<file path="src/rtl/spi_flash_arb_pkg.sv">
// Shared types and constants for the SPI flash arbiter: FSM state encoding,
// requester port indices and the default flash geometry.
package spi_flash_arb_pkg;

    localparam int FLASH_ADDR_W = 20;
    localparam int FLASH_DATA_W = 32;

    localparam logic PORT_IFETCH = 1'b0;
    localparam logic PORT_DATA   = 1'b1;

    typedef enum logic [1:0] {
        IDLE,
        ISSUE,
        WAIT_BUSY,
        WAIT_DONE
    } arb_state_e;

endpackage

</file>
<file path="src/rtl/spi_flash_arb_rr2.sv">
// Two-way grant: round-robin on a last-served pointer, or port 0 always wins ties.
// Latency: combinational grant; pointer moves one cycle after upd_vld.
// Backpressure: none; the grant is only consumed when the arbiter FSM is idle.
module spi_flash_arb_rr2
    import spi_flash_arb_pkg::*;
#(
    parameter int PRIO_FIXED = 0
) (
    input  logic       clk,
    input  logic       reset,
    input  logic [1:0] req,
    input  logic       upd_vld,
    input  logic       upd_port,
    output logic       gnt_vld,
    output logic       gnt_port
);

    // prio_q is the port that wins the next tie
    logic prio_q, prio_d;

    always_comb begin
        prio_d = prio_q;
        if (upd_vld) begin
            prio_d = ~upd_port;
        end
    end

    always_ff @(posedge clk) begin
        if (reset) begin
            prio_q <= PORT_IFETCH;
        end else begin
            prio_q <= prio_d;
        end
    end

    always_comb begin
        gnt_vld  = |req;
        gnt_port = PORT_IFETCH;
        if (req == 2'b11) begin
            gnt_port = (PRIO_FIXED != 0) ? PORT_IFETCH : prio_q;
        end else if (req[PORT_DATA]) begin
            gnt_port = PORT_DATA;
        end
    end

endmodule

</file>
<file path="src/rtl/spi_flash_arbiter.sv">
// Shares one SPI flash reader between ifetch (port 0) and data load (port 1); FLASH_ARB_CACHE_EN adds a one-entry cache.
// Latency: strobe at T -> flash_rstrb at T+2, 3 cycles of overhead on the flash transaction; cache hit completes at T+2.
// Backpressure: one outstanding read per port, signalled by pN_rbusy; a strobe while busy is dropped.
module spi_flash_arbiter
    import spi_flash_arb_pkg::*;
#(
    parameter int ADDR_W     = FLASH_ADDR_W,
    parameter int DATA_W     = FLASH_DATA_W,
    parameter int PRIO_FIXED = 0
) (
    input  logic              clk,
    input  logic              reset,
    input  logic              p0_rstrb,
    input  logic [ADDR_W-1:0] p0_word_address,
    output logic [DATA_W-1:0] p0_rdata,
    output logic              p0_rbusy,
    input  logic              p1_rstrb,
    input  logic [ADDR_W-1:0] p1_word_address,
    output logic [DATA_W-1:0] p1_rdata,
    output logic              p1_rbusy,
    output logic              flash_rstrb,
    output logic [ADDR_W-1:0] flash_word_address,
    input  logic [DATA_W-1:0] flash_rdata,
    input  logic              flash_rbusy
);

    arb_state_e             state_q, state_d;
    logic [1:0]             pend_q, pend_d;
    logic [1:0][ADDR_W-1:0] addr_q, addr_d;
    logic [1:0][DATA_W-1:0] rdata_q, rdata_d;
    logic                   gnt_q, gnt_d;
    logic [ADDR_W-1:0]      flash_addr_q, flash_addr_d;
    logic [1:0]             rstrb;
    logic [1:0][ADDR_W-1:0] waddr;
    logic                   arb_vld, arb_port, upd_vld, upd_port;
`ifdef FLASH_ARB_CACHE_EN
    logic                   cache_vld_q, cache_vld_d;
    logic [ADDR_W-1:0]      cache_tag_q, cache_tag_d;
    logic [DATA_W-1:0]      cache_dat_q, cache_dat_d;
`endif

    assign rstrb = {p1_rstrb, p0_rstrb};
    assign waddr = {p1_word_address, p0_word_address};

    spi_flash_arb_rr2 #(.PRIO_FIXED(PRIO_FIXED)) u_rr2 (
        .clk      (clk),
        .reset    (reset),
        .req      (pend_q),
        .upd_vld  (upd_vld),
        .upd_port (upd_port),
        .gnt_vld  (arb_vld),
        .gnt_port (arb_port)
    );

    always_comb begin
        state_d      = state_q;
        pend_d       = pend_q;
        addr_d       = addr_q;
        rdata_d      = rdata_q;
        gnt_d        = gnt_q;
        flash_addr_d = flash_addr_q;
        upd_vld      = 1'b0;
        upd_port     = gnt_q;
`ifdef FLASH_ARB_CACHE_EN
        cache_vld_d  = cache_vld_q;
        cache_tag_d  = cache_tag_q;
        cache_dat_d  = cache_dat_q;
`endif
        case (state_q)
            IDLE: begin
                if (arb_vld && !flash_rbusy) begin
                    gnt_d        = arb_port;
                    flash_addr_d = addr_q[arb_port];
                    state_d      = ISSUE;
`ifdef FLASH_ARB_CACHE_EN
                    if (cache_vld_q && (cache_tag_q == addr_q[arb_port])) begin
                        rdata_d[arb_port] = cache_dat_q;
                        pend_d[arb_port]  = 1'b0;
                        upd_vld           = 1'b1;
                        upd_port          = arb_port;
                        flash_addr_d      = flash_addr_q;
                        state_d           = IDLE;
                    end
`endif
                end
            end
            ISSUE: begin
                state_d = WAIT_BUSY;
            end
            // strobe is held until busy is seen, covering the reader's start-up cycle
            WAIT_BUSY: begin
                if (flash_rbusy) begin
                    state_d = WAIT_DONE;
                end
            end
            WAIT_DONE: begin
                if (!flash_rbusy) begin
                    rdata_d[gnt_q] = flash_rdata;
                    pend_d[gnt_q]  = 1'b0;
                    upd_vld        = 1'b1;
                    state_d        = IDLE;
`ifdef FLASH_ARB_CACHE_EN
                    cache_vld_d    = 1'b1;
                    cache_tag_d    = flash_addr_q;
                    cache_dat_d    = flash_rdata;
`endif
                end
            end
            default: state_d = IDLE;
        endcase
        for (int i = 0; i < 2; i++) begin
            if (rstrb[i] && !pend_q[i]) begin
                pend_d[i] = 1'b1;
                addr_d[i] = waddr[i];
            end
        end
    end

    always_ff @(posedge clk) begin
        if (reset) begin
            state_q      <= IDLE;
            pend_q       <= '0;
            addr_q       <= '0;
            rdata_q      <= '0;
            gnt_q        <= PORT_IFETCH;
            flash_addr_q <= '0;
        end else begin
            state_q      <= state_d;
            pend_q       <= pend_d;
            addr_q       <= addr_d;
            rdata_q      <= rdata_d;
            gnt_q        <= gnt_d;
            flash_addr_q <= flash_addr_d;
        end
    end

`ifdef FLASH_ARB_CACHE_EN
    always_ff @(posedge clk) begin
        if (reset) begin
            cache_vld_q <= 1'b0;
            cache_tag_q <= '0;
            cache_dat_q <= '0;
        end else begin
            cache_vld_q <= cache_vld_d;
            cache_tag_q <= cache_tag_d;
            cache_dat_q <= cache_dat_d;
        end
    end
`endif

    assign p0_rdata           = rdata_q[PORT_IFETCH];
    assign p1_rdata           = rdata_q[PORT_DATA];
    assign p0_rbusy           = pend_q[PORT_IFETCH];
    assign p1_rbusy           = pend_q[PORT_DATA];
    assign flash_rstrb        = (state_q == ISSUE) || (state_q == WAIT_BUSY);
    assign flash_word_address = flash_addr_q;

    p0_strobe_while_pending: assert property (@(posedge clk) disable iff (reset)
        !(p0_rstrb && pend_q[PORT_IFETCH]));
    p1_strobe_while_pending: assert property (@(posedge clk) disable iff (reset)
        !(p1_rstrb && pend_q[PORT_DATA]));

endmodule

</file>
<file path="config.mk">
export PLATFORM = ihp-sg13g2
export DESIGN_NAME = spi_flash_arbiter
export DESIGN_NICKNAME = d
export VERILOG_FILES = /design/src/rtl/spi_flash_arb_pkg.sv /design/src/rtl/spi_flash_arb_rr2.sv /design/src/rtl/spi_flash_arbiter.sv
export SDC_FILE = /design/constraint.sdc
export NUM_CORES = 1
export LEC_CHECK = 0
export ABC_AREA = 1
export BUFFER_PORTS_ARGS = -buffer_cell sg13g2_buf_4
export CORE_MARGIN = 20
export CORE_UTILIZATION = 58
export DETAILED_ROUTE_END_ITERATION = 10
export PLACE_DENSITY_LB_ADDON = 0.1
export SETUP_SLACK_MARGIN = 0.5
export SLEW_MARGIN = 20
export SYNTH_ARGS = -nofsm -noshare
export SYNTH_HDL_FRONTEND = slang
export SYNTH_SLANG_ARGS = --single-unit
</file>
<file path="constraint.sdc">
create_clock -name clk -period 2 [get_ports clk]
set_input_delay 0.1 -clock clk [delete_from_list [all_inputs] [get_ports clk]]
set_output_delay 0.1 -clock clk [all_outputs]
set_load 0.05 [all_outputs]
</file>
==> summary.md, run 1 <==
| Metric | Value |
|---|---|
| Slowest CP cell | dlygate4sd3_1 |
| CTS Hold Bufs | 74 |
| Antenna violations before repair | 0 |
| Fin crit share | 66.6% |
| # DRC | 0 |
| Routed length on Metal4 | 1480 um |
| Mapped Area | 11,300 sq um |
| CTS tree | done |
| FF-to-FF End | addr_q[27]$_SDFFE_PP0P_ |
| # IOs | 164 |
| # setup viols final | 0 |
| ANT cells | 0 |
| Max-fanout violation count | 1 |
| TNS Setup | 0 ns |
| Share of post-route cells with drive strength above 1 | 30.3% |
| Std-Cell Rows | 36 |
| Failing checks | max-fanout violations |
| Power per cell area | 447 nW/um^2 |
| Commonest register cell after synthesis | dfrbpq_1 |
| Max Clk Rate | 0.751 GHz |
| Final Slew Violations | 0 |
| Clock-pin slew on the worst setup and hold paths | 0.03 ns |
| R2R cell count | 5 |
| Core area | 18,900 sq um |
| Hold Violations, Final | 0 |
| Most frequent cell on the critical path | buf_1 |
| Kind of critical path | in2reg |
| Critical Path, Cell by Cell | dlygate4sd3_1, buf_4, inv_1, buf_1, buf_1, buf_1, o21ai_1, a21oi_1 |
| Post-layout nets | 1,193 |
| #FFs+latches synth | 130 |
| Max-cap check violation count | 0 |
| Crit path launch | reset |
| Reg-to-Reg Start | pend_q[1]$_SDFFE_PP0P_ |
| VDD IR max | 9.55 mV |
| Synth Instances | 685 |
| Post-route ant nets | 0 |
| Die Span X | 180 um |
| Commonest non-fill, non-tap cell in the layout | nand2_1 |
| Hpwl dp | 19,100 um |
| Synth-to-Final Area Change | 52.7% |
| Fin crit period | 1.33 ns |
| Fillers | 487 |
| Arr. time, crit path | 1.56 ns |
| Gr usage total | 12.9% |
| Starting Density | 59.8% |
| Final instance area | 17,300 sq um |
| Vias in the first global route | 6,234 |
| First-pass GRT wire length | 46,100 um |
| Most frequent cells in the layout | nand2_1, buf_4, dfrbpq_1, tiehi, dlygate4sd3_1 |
| CTS Buf Count | 49 |
| Avg Synthesized Cell Area | 16.5 sq um |
| GPL Wtd Cong | 0.539 |
| Worst-Margin Slew | 0.380 ns |
| DR WL/cell | 27.6 um |
| Iteration count of the initial detailed-routing pass | 5 |
| CTS resizes | 0 |
| Cell count along the critical path | 8 |
| WP buf/inv | 6 |
| Tapcells | 0 |
| Worst R2R Setup Slack | 0.70 ns |
| Netlist cell types | 18 |
| Clock buffer depth | 3 |
| Die height | 180 um |
| Slew HR | 84.9% |
| DR vias | 6,046 |
| Metal2 wire length | 17,500 um |
| Hold/Removal Path Class | in2reg |
| Critical Path RT | 2.23 ns |
| Iter 0 DRT Violations | 348 |
| DR vias/cell | 5.42 |
| Worst setup EP type | flop |
| Worst skew pair latency | 0.37 ns |
| CTS H-tree depth | 5 |
| Crit-path max FO | 8 |
| Delay of the slowest critical-path stage | 0.37 ns |
| Placed cell area | 14,600 sq um |
| IO Port Bufs | 163 |
| Synth warnings | 1 |
| Largest net degree at the start of global routing | 17 |
| Sink Count | 130 |
| WL final | 30,800 um |
| Grt ovf | 0 |
| CP Capture Point | addr_q[22]$_SDFFE_PP0P_ |
| CP delay by family, top | buffers and inverters |
| CTS root buf | buf_8 |
| Setup Skew | 0.0134 ns |
| Metal3 WL | 11,800 um |
| RSZ-0062 raised after global routing | no |
| Post-synthesis sequential area ratio | 56.2% |
| CP Launch Type | input port |
| Die ar. | 32,300 sq um |
| Post-CTS Setup Bufs | 0 |
| Leakage | 0.294 uW |
| Run status | finished with violations |
==> worst min-delay path, delay by kind of cell <==
kind | cells | cell delay [ns]
buffers and inverters | 2 | 0.19
AND/OR/NAND/NOR | 2 | 0.16
AO/OA/AOI/OAI | 1 | 0.06
==> cell usage after synthesis (6+ instances only) <==
| cell | n | area (sq um) |
|---|---|---|
| buf_2 | 20 | 181 |
| nor2b_1 | 23 | 209 |
| buf_8 | 6 | 142 |
| nand2_1 | 178 | 1290 |
| dfrbpq_1 | 130 | 6370 |
| inv_1 | 64 | 348 |
| nor2_1 | 27 | 196 |
| o21ai_1 | 40 | 363 |
| a21oi_2 | 60 | 871 |
| a21oi_1 | 49 | 445 |
| nand2_2 | 61 | 664 |
| buf_1 | 15 | 109 |
==> report_power, final <==
| part | internal (uW) | switching [uW] |
|---|---|---|
| Combinational | 277 | 370 |
| Sequential | 3670 | 51.6 |
| Clock | 2370 | 990 |
| Total | 6310 | 1410 |
==> routing by layer <==
metal	vias up	share of wire (%)	global-route usage, %
Metal5	-	0.065	0
Metal4	3	4.8	0.836
Metal3	205	38	17.4
Metal2	2854	57	35.7
Metal1	2984	-	-
==> worst min-delay path by stage <==
stage / to / from / depth (start not counted)
after floorplan: addr_q[20]$_SDFFE_PP0P_ / p1_word_address[0] / 2
after global placement: addr_q[4]$_SDFFE_PP0P_ / p0_word_address[4] / 3
after detailed placement: addr_q[38]$_SDFFE_PP0P_ / p1_word_address[18] / 3
after CTS: addr_q[38]$_SDFFE_PP0P_ / p1_rstrb / 4
after global routing: pend_q[1]$_SDFFE_PP0P_ / p1_rstrb / 5
final: pend_q[1]$_SDFFE_PP0P_ / p1_rstrb / 5
==> state kept, by name, indices dropped and copies added (netlist names) <==
name                cells
addr_q                 40
flash_word_address     20
gnt_q                   1
p0_rdata               32
p1_rdata               32
pend_q                  2
state_q                 2
u_rr2.prio_q            1
==> stage by stage <==
stage	hold slack (ns)	util, %	power [uW]	setup slack (ns)	std cells
2_1_floorplan	0.199	-	4020	1.03	814
3_3_place_gp	0.263	76.9	4230	0.838	991
3_5_place_dp	0.269	76.9	4240	0.772	991
4_1_cts	0.159	91.3	7660	0.749	1116
5_1_grt	0.168	91.3	7910	0.580	1116
6_report	0.174	91.3	7720	0.669	1116
==> area by class of cell <==
type	count	area (sq um)	share of cell area, %
tie cells	130	943	5.46
multi-input cells	444	4100	23.7
flip-flops and latches	130	6370	36.8
repair buffers	296	4000	23.2
clock buffers	49	1500	8.70
inverters	65	359	2.08
clock inverters	2	10.9	0.0630
==> kinds of logic after synthesis <==
group           share of synthesized area, %
compound gates                          14.8
buf+inv                                 7.50
flops                                   56.2
other cells                           0.0641
simple gates                            21.4
Power figures use the tool's default switching activity.
==> run 2: changes to the inputs <==
CORE_UTILIZATION = 54   (was 58)
clock period = 1.3 ns   (was 2 ns; I/O delays follow)
==> summary.md, run 2 (synthesis results as in run 1) <==
| Metric | Value |
|---|---|
| Max Clk Rate | 0.836 GHz |
| Most frequent cells in the layout | buf_4, tiehi, dfrbpq_1 |
| Post-route ant nets | 0 |
| Int Power | 9980 uW |
| Metal2 wire length | 22,200 um |
| FF-to-FF End | p0_rdata[1]$_SDFFE_PP0P_ |
| Switching Share | 20.8% |
| Power per cell area | 647 nW/um^2 |
| # IOs | 164 |
| Logic gate share of total power | 11.4% |
| Die ar. | 34,200 sq um |
| Run status | finished with violations |
| Max-cap check violation count | 0 |
| Slowest CP cell | nand3_1 |
| Final instance area | 19,500 sq um |
| Hold/Removal Path Class | in2reg |
| Delay of the slowest critical-path stage | 0.22 ns |
| Worst R2R Setup Slack | 0.10 ns |
| Crit-path max FO | 8 |
| IO Port Bufs | 163 |
| Setup slack at placement | 0.178 ns |
| CTS Buf Count | 49 |
| GRT Metal2 Usage | 35.3% |
| CTS H-tree depth | 5 |
| Arr. time, crit path | 1.42 ns |
| Post-layout nets | 1,258 |
| Worst-Margin Slew | 0.329 ns |
| Tapcells | 0 |
| Hold Violations, Final | 0 |
| Vias in the first global route | 6,533 |
| Share of post-route cells with drive strength above 1 | 42.5% |
| Clock buffer depth | 3 |
| Antenna violations before repair | 0 |
| Overall Power | 12,600 uW |
| Worst setup EP type | flop |
| Worst Setup Slack, final | 0.104 ns |
| VDD IR max | 9.51 mV |
| DR WL/cell | 38.4 um |
| TNS Setup | 0 ns |
| Core area | 20,200 sq um |
| Sink Count | 130 |
| Synth-to-Final Area Change | 71.9% |
| CTS root buf | buf_8 |
| Largest net degree at the start of global routing | 17 |
| Grt ovf | 0 |
| Slew HR | 86.9% |
| Max-fanout violation count | 1 |
| First-pass GRT wire length | 49,100 um |
| Final Slew Violations | 0 |
| # setup viols final | 0 |
| Leakage | 0.337 uW |
| Metal4 Use GR | 0.810% |
| Metal3 usage | 17.3% |
| DR vias/cell | 6.44 |
| Crit path launch | state_q[1]$_SDFFE_PP0P_ |
| Failing checks | max-fanout violations |
| Global route hottest layer | Metal2 |
| Std-Cell Rows | 37 |
| Fin crit share | 92.0% |
| Gr usage total | 12.8% |
| Routed length on Metal4 | 7080 um |
| Hpwl dp | 19,300 um |
| Commonest non-fill, non-tap cell in the layout | buf_4 |
| Reg-to-Reg Start | state_q[1]$_SDFFE_PP0P_ |
| R2R cell count | 6 |
| CTS tree | done |
| Iteration count of the initial detailed-routing pass | 5 |
| DR vias | 7,611 |
| CP Launch Type | flop |
| ANT cells | 0 |
| Critical Path, Cell by Cell | nand3_1, nor2_2, buf_2, buf_8, nand2_2, a21oi_2 |
| Placed cell area | 14,800 sq um |
| # DRC | 0 |
| Starting Density | 56.0% |
| Sequential share of power | 45.6% |
| Worst skew pair latency | 0.37 ns |
| Switching Power | 2610 uW |
| Die height | 185 um |
| Die Span X | 185 um |
| Setup Skew | 0.0148 ns |
| Clock-pin slew on the worst setup and hold paths | 0.03 ns |
| WL final | 45,400 um |
| GPL Wtd Cong | 0.564 |
| Metal3 WL | 16,000 um |
| Clock network power share | 43.0% |
| Kind of critical path | reg2reg |
| Critical Path RT | 1.53 ns |
| Max reg flops | 40 |
| RSZ-0062 raised after global routing | yes |
| Biggest register | addr_q |
| CP Capture Point | p0_rdata[1]$_SDFFE_PP0P_ |
| Iter 0 DRT Violations | 828 |
| Fin crit period | 1.20 ns |
| Fillers | 269 |
run 2: cell types whose count changed in the layout (fill, tap and decap cells not counted), sizes merged:
cell  delta
buf     +66
run 2: worst min path at each step:
| stage | from | end | slack (ns) | cells past startpoint |
|---|---|---|---|---|
| floorplan | p1_word_address[0] | addr_q[20]$_SDFFE_PP0P_ | 0.16 | 2 |
| global placement | p1_word_address[12] | addr_q[32]$_SDFFE_PP0P_ | 0.23 | 3 |
| detailed placement | p1_word_address[16] | addr_q[36]$_SDFFE_PP0P_ | 0.23 | 3 |
| CTS | reset | p1_rdata[23]$_SDFFE_PP0P_ | 0.04 | 3 |
| global route | reset | p1_rdata[31]$_SDFFE_PP0P_ | 0.06 | 3 |
| finish | reset | p1_rdata[23]$_SDFFE_PP0P_ | 0.06 | 3 |
run 2: what timing repair did:
action	CTS	global route
setup buffers	35	23
hold buffers	74	0
hold endpoints to repair	109	0
resized for setup	125	98
pin swaps	37	19
endpoints found under the setup margin	131	154
run 2: worst max-delay path: cells and delay by family, from the launching register on:
kind                   cells  cell delay (ns)
and+or+nand+nor            3             0.49
buffers and inverters      2             0.24
DFF                        1             0.21
AOI/OAI and AO/OA          1             0.11
run 2: per-layer routing:
metal	part of all wire, %	up-vias
Metal2	49	3702
Metal1	-	3124
Metal5	0.17	-
Metal4	16	13
Metal3	35	772
run 2: area by class of cell:
cell class | count | area (sq um) | area share, %
clock buffers | 50 | 1510 | 7.77
clock inverters | 2 | 10.9 | 0.0559
inverters | 65 | 361 | 1.86
multi-input cells | 444 | 4430 | 22.8
flip-flops and latches | 130 | 6380 | 32.8
tie cells | 130 | 943 | 4.85
repair buffers | 361 | 5830 | 29.9
run 2: through the flow:
stage / utilization [%] / instances / hold WS, ns
6_report: 96.3 / 1182 / 0.0604
2_1_floorplan: - / 814 / 0.164
3_5_place_dp: 73.2 / 998 / 0.233
5_1_grt: 96.3 / 1182 / 0.0623
4_1_cts: 91.6 / 1159 / 0.0351
3_3_place_gp: 73.2 / 998 / 0.229
run 2: power groups by stage:
stage	Clock (uW)	Sequential [uW]	Combinational, uW
after floorplan	0	5840	375
after global placement	0	5750	796
after detailed placement	0	5750	816
after CTS	5170	5720	1120
after global routing	5550	5750	1500
final	5410	5740	1440
==> run 3: changes to the inputs <==
BUFFER_PORTS_ARGS = default   (was -buffer_cell sg13g2_buf_4)
CORE_UTILIZATION = 62   (was 54)
DONT_BUFFER_PORTS = 1   (was default)
RECOVER_POWER = 50   (was default)
==> summary.md, run 3 (synthesis results as in run 1) <==
| Metric | Value |
|---|---|
| TNS Setup | 0 ns |
| WL final | 32,300 um |
| Worst skew pair latency | 0.44 ns |
| Post-route ant nets | 0 |
| CTS tree | done |
| Die Span X | 175 um |
| RSZ-0062 raised after global routing | yes |
| Hold Path End | p0_rdata[21]$_SDFFE_PP0P_ |
| Hpwl dp | 16,700 um |
| Metal2 wire length | 17,500 um |
| Final Slew Violations | 0 |
| Share of post-route cells with drive strength above 1 | 34.8% |
| Worst-Margin Slew | 0.296 ns |
| Hold Path Cell Cnt | 1 |
| Std-Cell Rows | 35 |
| Largest net degree at the start of global routing | 71 |
| Starting Density | 63.5% |
| Sink Count | 130 |
| Vias in the first global route | 5,500 |
| Die height | 175 um |
| DR vias/cell | 5.96 |
| Clock buffer depth | 3 |
| Gr usage total | 11.5% |
| Die ar. | 30,700 sq um |
| First-pass GRT wire length | 40,300 um |
| Slew HR | 88.2% |
| CP Launch Type | flop |
| Max-cap check violation count | 0 |
| Hold/Removal Path Class | in2reg |
| Leakage | 0.269 uW |
| Hold Violations, Final | 69 |
| Crit path launch | pend_q[1]$_SDFFE_PP0P_ |
| Iteration count of the initial detailed-routing pass | 5 |
| Power per cell area | 612 nW/um^2 |
| CTS Hold Bufs | 69 |
| Crit-path max FO | 5 |
| Run status | finished with violations |
| GPL Wtd Cong | 0.566 |
| DR WL/cell | 32.1 um |
| IO Port Bufs | 0 |
| Clock-pin slew on the worst setup and hold paths | 0.04 ns |
| Iter 0 DRT Violations | 464 |
| Worst setup EP type | flop |
| Post-layout nets | 1,083 |
| Fillers | 483 |
| Worst R2R Setup Slack | 0.16 ns |
| DR vias | 6,010 |
| CTS H-tree depth | 5 |
| Critical Path RT | 1.61 ns |
| Failing checks | negative hold slack, max-fanout violations |
| VDD IR max | 7.97 mV |
| Overall Power | 9950 uW |
| # setup viols final | 0 |
| Core area | 17,800 sq um |
| WHS | -0.311 ns |
| Max Clk Rate | 0.878 GHz |
| ANT cells | 0 |
| Grt ovf | 0 |
| CTS root buf | buf_4 |
| Max reg flops | 40 |
| Most frequent cells in the layout | nand2_2, tiehi, dfrbpq_1 |
| CTS Buf Count | 49 |
| Reg-to-Reg Start | pend_q[1]$_SDFFE_PP0P_ |
| R2R cell count | 5 |
| Biggest register | addr_q |
| Metal3 WL | 12,000 um |
| Antenna violations before repair | 0 |
| Setup Skew | 0.0191 ns |
| Synth-to-Final Area Change | 43.6% |
| Kind of critical path | reg2reg |
| Arr. time, crit path | 1.45 ns |
| Routed length on Metal4 | 2710 um |
| Fin crit period | 1.14 ns |
| # IOs | 164 |
| Hold path start | reset |
| Max-fanout violation count | 1 |
| FF-to-FF End | addr_q[39]$_SDFFE_PP0P_ |
| # DRC | 0 |
| Tapcells | 0 |
| Fin crit share | 87.7% |
[run 3: cell count changes in the layout (fill, tap and decap cells not counted), sizes merged]
cell         before  now
buf             337  168
dlygate4sd3      74   69
[run 3: cell type report]
class / instances / area, sq um / share of cell area (%)
clock buffers: 51 / 871 / 5.36
clock inverters: 2 / 10.9 / 0.0669
inverters: 65 / 359 / 2.21
multi-input cells: 444 / 4510 / 27.7
flip-flops and latches: 130 / 6370 / 39.2
tie cells: 130 / 943 / 5.80
repair buffers: 186 / 3190 / 19.6
[run 3: worst max-delay path by stage]
stage / end / cells past startpoint / slack (ns)
floorplan: p0_rdata[10]$_SDFFE_PP0P_ / 5 / 0.44
global placement: p1_rdata[0]$_SDFFE_PP0P_ / 6 / 0.22
detailed placement: flash_word_address[13]$_SDFFE_PP0P_ / 7 / 0.15
CTS: flash_rstrb / 3 / 0.34
global route: addr_q[23]$_SDFFE_PP0P_ / 6 / 0.09
finish: addr_q[39]$_SDFFE_PP0P_ / 5 / 0.16
[run 3: repair_timing]
item / CTS / global route
setup endpoints to repair: 212 / 148
pin swaps: 18 / 24
hold endpoints to repair: 129 / 69
setup buffers: 40 / 16
gates resized for setup: 222 / 90
[run 3: stage by stage]
step	instance area, sq um	utilization, %	instances	setup WS (ns)
2_1_floorplan	12400	-	814	0.441
3_3_place_gp	12400	69.5	830	0.220
3_5_place_dp	12400	69.5	830	0.150
4_1_cts	15800	88.5	992	0.342
5_1_grt	16300	91.1	1008	0.0900
6_report	16300	91.1	1008	0.160
[run 3: worst max-delay path: stages, from the launching register on]
cell and delay [ns]:
dfrbpq_2 0.22, nor2b_1 0.15, buf_1 0.27, buf_1 0.18, o21ai_1 0.11, a21oi_1 0.09
[run 3: power breakdown]
group          total, uW  switching [uW]  internal [uW]
clock network       3150            1300           1850
registers           5810             193           5620
logic                986             512            474
[run 3: per-layer routing]
metal | up-vias | GRT usage, % | part of all wire (%)
Metal3 | 365 | 16.1 | 37
Metal1 | 2775 | - | -
Metal5 | - | 0 | 0.16
Metal2 | 2861 | 31.7 | 54
Metal4 | 9 | 0.0738 | 8.4
